===== config.mk =====
export PLATFORM = ihp-sg13g2
export DESIGN_NAME = uart_rx
export DESIGN_NICKNAME = d
export VERILOG_FILES = /design/src/rtl/uart_pkg.sv /design/src/rtl/uart_sync2.sv /design/src/rtl/uart_rx.sv
export SDC_FILE = /design/constraint.sdc
export NUM_CORES = 1
export LEC_CHECK = 0
export ABC_AREA = 1
export BUFFER_PORTS_ARGS = -buffer_cell sg13g2_buf_4
export CAP_MARGIN = 20
export CORE_MARGIN = 22
export CORE_UTILIZATION = 55
export CTS_CLUSTER_SIZE = 6
export DETAILED_ROUTE_END_ITERATION = 10
export GPL_TIMING_DRIVEN = 0
export MAX_ROUTING_LAYER = Metal4
export PLACE_DENSITY = 0.77
export REMOVE_ABC_BUFFERS = 1
export SYNTH_ARGS = -nofsm -noshare
export SYNTH_HDL_FRONTEND = slang
export SYNTH_SLANG_ARGS = --single-unit

===== constraint.sdc =====
create_clock -name clk_i -period 1.9 [get_ports clk_i]
set_input_delay 0.57 -clock clk_i [delete_from_list [all_inputs] [get_ports clk_i]]
set_output_delay 0.57 -clock clk_i [all_outputs]
set_load 0.02 [all_outputs]

===== src/rtl/uart_pkg.sv =====
// +--------------------------------------------------------------------------+
// | uart_pkg: shared UART timing constants, receiver state type, helpers.     |
// | Rev 1.0                                                                   |
// +--------------------------------------------------------------------------+
`default_nettype none

package uart_pkg;

   localparam int CLK_HZ       = 100_000_000;
   localparam int BIT_RATE     = 9600;
   localparam int CLKS_PER_BIT = CLK_HZ / BIT_RATE;
   localparam int HALF_BIT     = CLKS_PER_BIT / 2;

   typedef enum logic [2:0] {
      IDLE  = 3'd0,
      START = 3'd1,
      DATA  = 3'd2,
      STOP  = 3'd3,
      BRK   = 3'd4
   } rx_state_e;

   function automatic logic maj3(input logic a, input logic b, input logic c);
      return (a & b) | (a & c) | (b & c);
   endfunction

endpackage

`default_nettype wire


===== src/rtl/uart_sync2.sv =====
// +--------------------------------------------------------------------------+
// | uart_sync2: two-flop synchronizer for an asynchronous level input.        |
// | Rev 1.0                                                                   |
// +--------------------------------------------------------------------------+
`default_nettype none

module uart_sync2 #(
   parameter logic RESET_VAL = 1'b1
) (
   input  logic clk_i,
   input  logic nreset_i,
   input  logic d_i,
   output logic q_o
);

   logic meta_q, meta_d;
   logic sync_q, sync_d;

   always_comb begin
      meta_d = d_i;
      sync_d = meta_q;
   end

   always_ff @(posedge clk_i) begin
      if (!nreset_i) begin
         meta_q <= RESET_VAL;
         sync_q <= RESET_VAL;
      end else begin
         meta_q <= meta_d;
         sync_q <= sync_d;
      end
   end

   assign q_o = sync_q;

endmodule

`default_nettype wire


===== src/rtl/uart_rx.sv =====
// +--------------------------------------------------------------------------+
// | uart_rx: 8N1 UART receiver with valid/ready output and error pulses.      |
// | Optional 2-of-3 majority sampling: UART_RX_MAJORITY_EN.   Rev 1.0         |
// +--------------------------------------------------------------------------+
`default_nettype none

module uart_rx
   import uart_pkg::*;
#(
   parameter int CLK_HZ   = uart_pkg::CLK_HZ,
   parameter int BIT_RATE = uart_pkg::BIT_RATE
) (
   input  logic       clk_i,
   input  logic       nreset_i,
   input  logic       rx_i,
   output logic [7:0] rx_data_o,
   output logic       valid,
   input  logic       ready,
   output logic       frame_err_o,
   output logic       overrun_o
);

   localparam int CLKS_PER_BIT = CLK_HZ / BIT_RATE;
   localparam int HALF_BIT     = CLKS_PER_BIT / 2;
   localparam int CNT_W        = $clog2(CLKS_PER_BIT) + 1;

   // Majority voting centres its window on the nominal instant, so the
   // start decision lands one clock later; later bits keep the CLKS_PER_BIT pitch.
`ifdef UART_RX_MAJORITY_EN
   localparam int START_TGT = HALF_BIT;
`else
   localparam int START_TGT = HALF_BIT - 1;
`endif
   localparam int DATA_TGT = CLKS_PER_BIT - 1;

   logic             rx_s;
   logic             bit_val;
   logic             bit_tick;
   logic             byte_done;

   rx_state_e        state_q, state_d;
   logic [CNT_W-1:0] cnt_q, cnt_d;
   logic [2:0]       bit_cnt_q, bit_cnt_d;
   logic [7:0]       shift_q, shift_d;
   logic [7:0]       data_q, data_d;
   logic             valid_q, valid_d;
   logic             frame_err_q, frame_err_d;
   logic             overrun_q, overrun_d;

   uart_sync2 #(
      .RESET_VAL (1'b1)
   ) u_sync (
      .clk_i    (clk_i),
      .nreset_i (nreset_i),
      .d_i      (rx_i),
      .q_o      (rx_s)
   );

`ifdef UART_RX_MAJORITY_EN
   logic [1:0] hist_q, hist_d;

   always_comb begin
      hist_d  = {hist_q[0], rx_s};
      bit_val = maj3(rx_s, hist_q[0], hist_q[1]);
   end

   always_ff @(posedge clk_i) begin
      if (!nreset_i) begin
         hist_q <= 2'b11;
      end else begin
         hist_q <= hist_d;
      end
   end
`else
   assign bit_val = rx_s;
`endif

   always_comb begin
      state_d     = state_q;
      bit_cnt_d   = bit_cnt_q;
      shift_d     = shift_q;
      data_d      = data_q;
      valid_d     = valid_q;
      frame_err_d = 1'b0;
      overrun_d   = 1'b0;
      bit_tick    = 1'b0;
      byte_done   = 1'b0;

      case (state_q)
         IDLE: begin
            if (!rx_s) begin
               state_d = START;
            end
         end
         START: begin
            if (cnt_q == CNT_W'(START_TGT)) begin
               state_d = bit_val ? IDLE : DATA;
            end
         end
         DATA: begin
            if (cnt_q == CNT_W'(DATA_TGT)) begin
               bit_tick           = 1'b1;
               shift_d[bit_cnt_q] = bit_val;
               if (bit_cnt_q == 3'd7) begin
                  bit_cnt_d = 3'd0;
                  state_d   = STOP;
               end else begin
                  bit_cnt_d = bit_cnt_q + 3'd1;
               end
            end
         end
         STOP: begin
            if (cnt_q == CNT_W'(DATA_TGT)) begin
               if (bit_val) begin
                  byte_done = 1'b1;
                  state_d   = IDLE;
               end else begin
                  frame_err_d = 1'b1;
                  state_d     = BRK;
               end
            end
         end
         BRK: begin
            if (rx_s) begin
               state_d = IDLE;
            end
         end
         default: state_d = IDLE;
      endcase

      if (state_q == IDLE || state_d != state_q || bit_tick) begin
         cnt_d = '0;
      end else begin
         cnt_d = cnt_q + CNT_W'(1);
      end

      // A fresh byte displaces the held one only if it is being consumed now.
      if (byte_done) begin
         if (!valid_q || ready) begin
            data_d  = shift_q;
            valid_d = 1'b1;
         end else begin
            overrun_d = 1'b1;
         end
      end else if (valid_q && ready) begin
         valid_d = 1'b0;
      end
   end

   always_ff @(posedge clk_i) begin
      if (!nreset_i) begin
         state_q     <= IDLE;
         cnt_q       <= '0;
         bit_cnt_q   <= 3'd0;
         shift_q     <= 8'h00;
         data_q      <= 8'h00;
         valid_q     <= 1'b0;
         frame_err_q <= 1'b0;
         overrun_q   <= 1'b0;
      end else begin
         state_q     <= state_d;
         cnt_q       <= cnt_d;
         bit_cnt_q   <= bit_cnt_d;
         shift_q     <= shift_d;
         data_q      <= data_d;
         valid_q     <= valid_d;
         frame_err_q <= frame_err_d;
         overrun_q   <= overrun_d;
      end
   end

   assign rx_data_o   = data_q;
   assign valid       = valid_q;
   assign frame_err_o = frame_err_q;
   assign overrun_o   = overrun_q;

endmodule

`default_nettype wire


==> flow_summary.yaml, run 1 <==
sta:
  setup_ws_ns: 0.1845
  hold_viol_final: 0
  finClkSkew_ns: 0.003451
  fin_crit_sh: 0.9029
  fin_crit_ns: 1.716
  grt_setup_unrepaired: "false"
  setup_viol: 0
  slew_headroom: 0.8575
  clock.fmax_ghz: 0.5829
  tightest_slew_ns: 0.3574
  drv_slew: 0
  drv_fanout: 0
floorplan:
  tap_cells: 0
  die_x_um: 126.1
  design.portCount: 15
  die_area_um2: 15910
  initial_core_util: 0.5725
  rows: 21
  die_h_um: 126.1
  coreArea_um2: 6477
global_routing:
  antenna_found_initial: 0
  grt_start_max_net_pins: 9
  grt.overflow.total: 0
  grt_pass1_vias: 1677
  grt_pass1_wl_um: 9439
  grtUsageTotal: 0.07282
pwr:
  power.internal_mw: 1.387
  seq_power_share: 0.741
  powerDensity_nw_per_um2: 365.4
  leakagePower_nw: 142.2
  comb_power_share: 0.022
  p_sw_frac: 0.1389
  ir_drop_v: 0.003256
  power_switching_uw: 223.8
  clockPowerShare: 0.236
yosys:
  netlist_area_um2: 3709
  avgSynthCellArea_um2: 15.20
  ys_top_cells_by_count: "dfrbpq_1, nor2_1, inv_1"
  synth_top_area_cell: "dfrbpq_1"
  ys_seq_area_frac: 0.5548
  synthFlopType: "dfrbpq_1"
  ys_top_cells_by_area: "dfrbpq_1, nor2_1, nor3_1"
  synth_cell_types: 23
  synthCells: 244
  ys_ff_latch: 42
  yosysTopAreaCellShare: 0.5548
  yosysMostFrequentCell: "dfrbpq_1"
  yosysWarnings: 1
worst_setup_path:
  worstPathRequired_ns: 1.99
  start_kind: "primary input"
  path_class: "primary input to register"
  critical_path.max_stage_delay_ns: 0.15
  crit_path_max_fanout: 8
  end_kind: "register"
  cp_top_family: "buffers and inverters"
  critical_path_arrival_ns: 1.80
  crit_chain: "buf_4, buf_1, buf_8, inv_1, buf_2, nor3_1, o21ai_1, nor2_1, nand2_1, nor2_1, inv_1, buf_2, nor3_1"
  slowest_stage: "buf_1"
  cp.buffers_inverters: 7
finish:
  multiInputGateArea_um2: 1383
  seq_area_um2: 2058
  layout-drive-gt1-share: 0.1041
  syn_to_final_growth_pct: 18.88
  nets: 317
  antennaDiodeCount: 0
  final_util: 0.6807
  fillCellCount: 341
  finalNonFillerCells: 317
clock_tree:
  cts_hold_buffers: 0
  clock_latency_ns: 0.23
  clk_pin_slew_ns: 0.04
  cts_buffer_depth: 2
  htreeDepth: 3
  numCtsBuffers: 9
  root_buffer: "buf_4"
  cts_tree: "built"
  cts_setup_buffers: 0
  cts.sinks: 42
place:
  placement.setup.worst_slack_ns: -0.2974
  port_buffers: 14
  dp_cells: 302
  dp_hpwl_um: 4406
  place_congestion: 0.5755
route:
  vias: 1650
  routed_wl_um: 5599
  dr.pass1.iters: 4
  routedWlPerCell_um: 17.66
  drc: 0
  ant_nets: 0
  drtIter0Drc: 50
  via_per_inst: 5.205
min_path:
  hold_path_class: "register to register"
status:
  outcome: "finished clean"
flow_run:
  maxCapViolCount: 0
final cells by class:
cell class                      count  area share
Clock buffer                        9     0.02963
Clock inverter                      6    0.007407
Inverter                           38     0.04815
Multi-Input combinational cell    157      0.3136
Sequential cell                    42      0.4667
Tie cell                           42     0.06914
Timing Repair Buffer               23     0.06543
per-layer routing:
| layer | GRT usage | part of all wire | wire length, um | up-vias |
|---|---|---|---|---|
| Metal1 | - | - | - | 925 |
| Metal2 | 0.1425 | 0.56 | 3152 | 709 |
| Metal3 | 0.07516 | 0.43 | 2383 | 16 |
| Metal4 | 0 | 0.011 | 63 | 0 |
| Metal5 | - | 0 | 0 | - |
sequential cells by signal, summed over array words and instances (netlist names):
| name | cells |
|---|---|
| state_q | 3 |
| frame_err_o | 1 |
| cnt_q | 15 |
| shift_q | 8 |
| valid | 1 |
| bit_cnt_q | 3 |
| rx_data_o | 8 |
| u_sync.q_o | 1 |
| u_sync.meta_q | 1 |
| overrun_o | 1 |
metrics by stage:
step | cell area (um^2) | power [mW] | hold slack (ns) | setup TNS (ns)
finish | 4409 | 1.611 | 0.2707 | 0
detailed placement | 4226 | 1.242 | 0.2614 | -3.383
global route | 4409 | 1.655 | 0.2944 | 0
CTS | 4391 | 1.619 | 0.2735 | 0
floorplan | 3957 | 1.229 | 0.2517 | 0
global placement | 4160 | 1.238 | 0.2547 | 0
kinds of logic (layout without fill, tap and decap cells):
logic type	Yosys count	after routing	synth area share
other cells	1	42	0.001957
compound gates	37	37	0.09051
xor+xnor	2	2	0.007828
simple gates	118	118	0.2745
buf+inv	44	76	0.07045
flops	42	42	0.5548
power groups by stage:
stage | registers [mW] | logic [mW] | clock network (mW)
after floorplan | 1.21 | 0.0188 | 0
after global placement | 1.21 | 0.0275 | 0
after detailed placement | 1.21 | 0.0321 | 0
after CTS | 1.19 | 0.0325 | 0.393
after global routing | 1.19 | 0.0409 | 0.421
final | 1.19 | 0.0359 | 0.381
worst reg2reg max path: stages (launching register included):
cell and delay, ns:
dfrbpq_1 0.22, nand2_2 0.08, nor3_2 0.14, inv_1 0.07
nor2_1 0.09, nand4_1 0.15, nor4_1 0.32, nand2_1 0.17
o21ai_1 0.12, a21oi_1 0.06
path summary, 6_finish.rpt:
check	start	to	slack (ns)	cells past startpoint
setup / recovery	nreset_i	cnt_q[12]	0.18	13
hold / removal	u_sync.meta_q	u_sync.q_o	0.27	1
setup reg to reg	cnt_q[0]	shift_q[7]	0.35	9
hold reg to reg	u_sync.meta_q	u_sync.q_o	0.27	1
placed cells by master, fill, tap and decap left out, drive strengths merged, types with 3 or more instances in the layout:
| cell | netlist | final |
|---|---|---|
| inv | 38 | 44 |
| dfrbpq | 42 | 42 |
| tiehi | 1 | 42 |
| nor2 | 40 | 40 |
| buf | 6 | 32 |
| nor3 | 27 | 27 |
| nand2 | 21 | 21 |
| a21oi | 20 | 20 |
| o21ai | 17 | 17 |
| nand3 | 10 | 10 |
| nand4 | 5 | 5 |
| nand2b | 5 | 5 |
| nor4 | 3 | 3 |
| nor2b | 3 | 3 |
timing repair:
action / 4_1_cts / 5_1_grt
resized for setup: 1 / 4
pin swaps: 0 / 0
endpoints found under the setup margin: 9 / 14
Note: power is estimated with default switching activity, not from simulation.
==> inputs of run 2 (changes only) <==
--- a/config.mk
+++ b/config.mk
@@ -9,12 +9,12 @@
 export BUFFER_PORTS_ARGS = -buffer_cell sg13g2_buf_4
 export CAP_MARGIN = 20
 export CORE_MARGIN = 22
-export CORE_UTILIZATION = 55
+export CORE_UTILIZATION = 53
 export CTS_CLUSTER_SIZE = 6
 export DETAILED_ROUTE_END_ITERATION = 10
 export GPL_TIMING_DRIVEN = 0
 export MAX_ROUTING_LAYER = Metal4
-export PLACE_DENSITY = 0.77
+export PLACE_DENSITY = 0.78
 export REMOVE_ABC_BUFFERS = 1
 export SYNTH_ARGS = -nofsm -noshare
 export SYNTH_HDL_FRONTEND = slang
==> constraint.sdc (replaced) <==
create_clock -name clk_i -period 1.51 [get_ports clk_i]
set_input_delay 0.453 -clock clk_i [delete_from_list [all_inputs] [get_ports clk_i]]
set_output_delay 0.453 -clock clk_i [all_outputs]
set_load 0.02 [all_outputs]
==> run 2 against run 1 <==
Sequential power rose by 26%. Combinational power increased by 32%. Register-to-register slack worse by 0.29 ns. Design area grew 4.4%. Global-route usage is essentially flat. Worst hold slack improved by 0.0018 ns. Highest routed layer unchanged. Non-clock buffer count increased by 14. Worst setup slack worse by 0.12 ns. Clock power grew 27%.
==> flow_summary.yaml, run 2 (synthesis results as in run 1) <==
status:
  outcome: "finished clean"
worst_setup_path:
  critPathMostFrequentCell: "nor3_2"
  critical_path.max_stage_delay_ns: 0.20
  crit_path_max_fanout: 4
  crit_chain: "nand2_2, nor3_2, nand4_1, buf_2, nor3_2, nand3_1, nor3_2, buf_2, xnor2_1, nor2_1"
  start_kind: "register"
  critical_path_arrival_ns: 1.55
  slowest_stage: "dfrbpq_2"
  end_kind: "register"
  worstPathRequired_ns: 1.61
  path_class: "register to register"
sta:
  tightest_slew_ns: 0.2896
  timing.hold.ws_ns: 0.2725
  setup_viol: 0
  fin_crit_ns: 1.448
  fin_crit_sh: 0.9591
  hold_viol_final: 0
  setup_ws_ns: 0.06177
  drv_slew: 0
  grt_setup_unrepaired: "true"
  clock.fmax_ghz: 0.6905
  setup_tns_ns: 0
  slew_headroom: 0.8845
  finClkSkew_ns: 0.003656
  drv_fanout: 0
place:
  dp_cells: 302
  port_buffers: 14
  dp_hpwl_um: 4477
  place_congestion: 0.5803
  placement.setup.worst_slack_ns: -0.5433
clock_tree:
  clk_pin_slew_ns: 0.05
  cts_hold_buffers: 0
  cts_buffer_depth: 2
  root_buffer: "buf_4"
  htreeDepth: 3
  numCtsBuffers: 9
  cts.sinks: 42
  cts_tree: "built"
  clock_latency_ns: 0.23
floorplan:
  initial_core_util: 0.5594
  tap_cells: 0
  die_area_um2: 16290
  coreArea_um2: 6630
  die_h_um: 127.7
  die_x_um: 127.7
  rows: 21
  design.portCount: 15
pwr:
  ir_drop_v: 0.003585
  powerDensity_nw_per_um2: 441.9
  leakagePower_nw: 144.1
finish:
  layout_common_cells: "tiehi, inv_1, dfrbpq_1"
  finalNonFillerCells: 331
  largest_reg_flops: 15
  fillCellCount: 341
  layout_commonest_cell: "tiehi"
  nets: 331
  regMostFlops: "cnt_q"
  layout-drive-gt1-share: 0.1722
  antennaDiodeCount: 0
  syn_to_final_growth_pct: 24.07
flow_run:
  maxCapViolCount: 0
global_routing:
  grtUsageTotal: 0.07286
  grt_pass1_wl_um: 9489
  grt.overflow.total: 0
  antenna_found_initial: 0
  grt_start_max_net_pins: 9
  grt_pass1_vias: 1715
route:
  drtIter0Drc: 82
  metal2_length_um: 3354
  wl_metal4_um: 208
  drc: 0
  routed_wl_um: 5983
  vias: 1745
  wl_metal3_um: 2420
  dr.pass1.iters: 4
  routedWlPerCell_um: 18.08
  ant_nets: 0
  via_per_inst: 5.272
min_path:
  hold_path_class: "register to register"
==> run 2: cell count changes in the layout (fill, tap and decap cells not counted), sizes merged <==
cell  before  now
buf       32   46
==> run 2: worst paths after layout <==
| kind | start | to | slack [ns] | cells after the start |
|---|---|---|---|---|
| max reg2reg | cnt_q[1] | cnt_q[13] | 0.06 | 10 |
| max | cnt_q[1] | cnt_q[13] | 0.06 | 10 |
| min reg2reg | u_sync.meta_q | u_sync.q_o | 0.27 | 1 |
| min | u_sync.meta_q | u_sync.q_o | 0.27 | 1 |
==> run 2: cell type report <==
| type | instances | area (um^2) | share of cell area |
|---|---|---|---|
| Sequential cell | 42 | 2063 | 0.4483 |
| Multi-Input combinational cell | 157 | 1439 | 0.3127 |
| Timing Repair Buffer | 37 | 411.9 | 0.08951 |
| Tie cell | 42 | 304.8 | 0.06625 |
| Inverter | 38 | 219.5 | 0.04771 |
| Clock buffer | 9 | 130.6 | 0.02839 |
| Clock inverter | 6 | 32.66 | 0.007098 |
==> run 2: where the power goes <==
part | switching [mW] | internal, mW
Combinational | 0.0321 | 0.0152
Clock | 0.252 | 0.231
Sequential | 0.00154 | 1.50
Total | 0.286 | 1.75
==> run 2: metrics by stage <==
step           cell area (um^2)  total power, mW  utilization
2_1_floorplan              3957            1.546            -
3_3_place_gp               4160            1.557       0.6275
3_5_place_dp               4226            1.562       0.6374
4_1_cts                    4402            2.046       0.6639
5_1_grt                    4601            2.092       0.6940
6_report                   4601            2.033       0.6940
==> run 2: worst max-delay path: cells and delay by family (launching register included) <==
kind,cells,cell delay [ns]
buffers and inverters,2,0.24
flip-flops,1,0.20
XOR/XNOR,1,0.06
AND/OR/NAND/NOR,7,0.84
==> run 2: timing repair <==
item                                    4_1_cts  5_1_grt
resized for setup                             5       22
pin swaps                                     0       15
endpoints found under the setup margin       15       32
setup buffers                                 0       15
==> run 2: per-layer routing <==
metal | vias up | share of wire | global-route usage
Metal5 | - | 0 | -
Metal4 | 0 | 0.035 | 0.0002939
Metal3 | 40 | 0.40 | 0.07636
Metal2 | 750 | 0.56 | 0.1408
Metal1 | 955 | - | -
==> inputs of run 3 (changes only) <==
--- a/config.mk
+++ b/config.mk
@@ -5,16 +5,15 @@
 export SDC_FILE = /design/constraint.sdc
 export NUM_CORES = 1
 export LEC_CHECK = 0
-export ABC_AREA = 1
 export BUFFER_PORTS_ARGS = -buffer_cell sg13g2_buf_4
 export CAP_MARGIN = 20
 export CORE_MARGIN = 22
-export CORE_UTILIZATION = 53
+export CORE_UTILIZATION = 54
 export CTS_CLUSTER_SIZE = 6
 export DETAILED_ROUTE_END_ITERATION = 10
 export GPL_TIMING_DRIVEN = 0
 export MAX_ROUTING_LAYER = Metal4
-export PLACE_DENSITY = 0.78
+export PLACE_DENSITY = 0.79
 export REMOVE_ABC_BUFFERS = 1
 export SYNTH_ARGS = -nofsm -noshare
 export SYNTH_HDL_FRONTEND = slang
==> run 3 against run 2 <==
Synthesized cell count decreased by 6.6%. Maximum frequency increased by 1.4%. Global-route usage increased by 0.52 points. Sequential power about the same. Total power decreased by 0.17%. Core utilization decreased by 3.4 points. Clock power about the same. Non-clock buffer count decreased by 6. Area after synthesis increased by 6.5%. First-iteration DRC count increased by 54%.
==> flow_summary.yaml, run 3 <==
worst_setup_path:
  critical_path.max_stage_delay_ns: 0.24
  slowest_stage: "dfrbpq_1"
  cp_top_family: "simple AND/OR/NAND/NOR gates"
  crit_chain: "nor3_2, nand4_1, buf_2, nor4_2, buf_4, buf_2, nand2b_1, a21oi_2"
  start_kind: "register"
  rrSetupSlack_ns: 0.08
  end_kind: "register"
  worstPathRequired_ns: 1.61
  critPathMostFrequentCell: "buf_2"
  cp.buffers_inverters: 3
  path_class: "register to register"
  critical_path_arrival_ns: 1.53
  crit_path_max_fanout: 8
finish:
  layout-drive-gt1-share: 0.1875
  antennaDiodeCount: 0
  nets: 304
  regMostFlops: "cnt_q"
  layout_common_cells: "tiehi, dfrbpq_1, buf_4"
  largest_reg_flops: 15
  design_area_um2: 4688
  syn_to_final_growth_pct: 18.70
  final_util: 0.6599
  layout_commonest_cell: "tiehi"
route:
  dr.pass1.iters: 5
  wl_metal3_um: 2483
  wl_metal4_um: 265
  drc: 0
  metal2_length_um: 3498
  vias: 1729
  routed_wl_um: 6247
  via_per_inst: 5.688
  ant_nets: 0
  routedWlPerCell_um: 20.55
  drtIter0Drc: 126
pwr:
  total_power_mw: 2.030
  powerDensity_nw_per_um2: 433.0
  leakagePower_nw: 170.5
  ir_drop_v: 0.002366
clock_tree:
  cts_buffer_depth: 2
  numCtsBuffers: 9
  cts_hold_buffers: 0
  clock_latency_ns: 0.23
  root_buffer: "buf_4"
  clk_pin_slew_ns: 0.04
  cts_tree: "built"
  htreeDepth: 3
  cts.sinks: 42
sta:
  slew_headroom: 0.8880
  clock.fmax_ghz: 0.7004
  fin_crit_ns: 1.428
  hold_viol_final: 0
  setup_viol: 0
  fin_crit_sh: 0.9455
  drv_slew: 0
  tightest_slew_ns: 0.2808
  drv_fanout: 0
  finClkSkew_ns: 0.005011
yosys:
  yosysWarnings: 1
  ys_seq_area_frac: 0.5209
  synth_top_area_cell: "dfrbpq_1"
  synth_cell_types: 28
  ys_top_cells_by_area: "dfrbpq_1, xnor2_1, nand2b_1"
  avgSynthCellArea_um2: 17.32
  synthCells: 228
  yosysMostFrequentCell: "dfrbpq_1"
  yosysTopAreaCellShare: 0.5209
  ys_ff_latch: 42
  netlist_area_um2: 3950
  ys_top_cells_by_count: "dfrbpq_1, nand2b_1, nand2_1"
  synthFlopType: "dfrbpq_1"
floorplan:
  initial_core_util: 0.5559
  die_h_um: 129.5
  coreArea_um2: 7105
  tap_cells: 0
  die_x_um: 129.5
  rows: 22
  die_area_um2: 16780
  design.portCount: 15
flow_run:
  maxCapViolCount: 0
global_routing:
  grt_pass1_wl_um: 10220
  grt_start_max_net_pins: 9
  grtUsageTotal: 0.07806
  antenna_found_initial: 0
  grt.overflow.total: 0
  grt_pass1_vias: 1706
place:
  placed_cell_area_um2: 4427
  dp_hpwl_um: 4624
  port_buffers: 14
  place_congestion: 0.5664
min_path:
  hold_path_class: "register to register"
status:
  outcome: "finished clean"
[run 3: cell types whose count changed in the layout (fill, tap and decap cells not counted), moves of 10 or more]
cell and delta:
o21ai_1 -12, nor4_1 +10, nand2b_1 +14, and2_1 +15, a21oi_1 -14, inv_1 -25
xnor2_1 +11, nor2_1 -22, nor3_1 -13
[run 3: kinds of logic (layout without fill, tap and decap cells)]
group                  count (synthesis)  count (layout)  synth area share
AO/OA/AOI/OAI                         22              22           0.06569
XOR/XNOR                              16              16           0.05880
buffers and inverters                 19              54           0.04088
flip-flops                            42              42            0.5209
multiplexers                           4               4           0.01837
other                                  1              42          0.001837
AND/OR/NAND/NOR                      124             124            0.2935
[run 3: worst paths after layout]
kind              depth (start not counted)      endpoint     startpoint
setup / recovery                          8  rx_data_o[1]       cnt_q[8]
hold / removal                            1    u_sync.q_o  u_sync.meta_q
setup reg to reg                          8  rx_data_o[1]       cnt_q[8]
hold reg to reg                           1    u_sync.q_o  u_sync.meta_q
[run 3: layout make-up]
cell class | count | area [um^2]
Fill cell | 360 | 2417
Sequential cell | 42 | 2063
Multi-Input combinational cell | 166 | 1762
Timing Repair Buffer | 31 | 352.0
Tie cell | 42 | 304.8
Clock buffer | 9 | 130.6
Inverter | 8 | 43.55
Clock inverter | 6 | 32.66
[run 3: layer usage]
| layer | up-vias | part of all wire | track usage |
|---|---|---|---|
| Metal1 | 922 | - | - |
| Metal4 | 0 | 0.042 | 0.001156 |
| Metal5 | - | 0 | - |
| Metal2 | 757 | 0.56 | 0.1609 |
| Metal3 | 50 | 0.40 | 0.07355 |
[run 3: what timing repair did]
action	4_1_cts	5_1_grt
setup endpoints to repair	17	19
pin swaps	2	0
gates resized for setup	6	10
setup buffers	4	0
[run 3: report_power, final]
group	total [mW]	switching [mW]	internal, mW
registers	1.50	0.00318	1.50
clock network	0.485	0.254	0.231
logic	0.0403	0.0300	0.0102
total	2.03	0.287	1.74
[run 3: per-stage QoR]
| step | setup TNS, ns | std cells | setup WS [ns] | hold WS [ns] |
|---|---|---|---|---|
| finish | 0 | 304 | 0.08225 | 0.2703 |
| global route | -0.003295 | 304 | -0.003295 | 0.2910 |
| CTS | -0.02701 | 304 | -0.01405 | 0.2721 |
| detailed placement | -2.923 | 285 | -0.3252 | 0.2595 |
| global placement | -18.38 | 272 | -0.8704 | 0.2539 |
| floorplan | -4.056 | 258 | -0.3868 | 0.2517 |
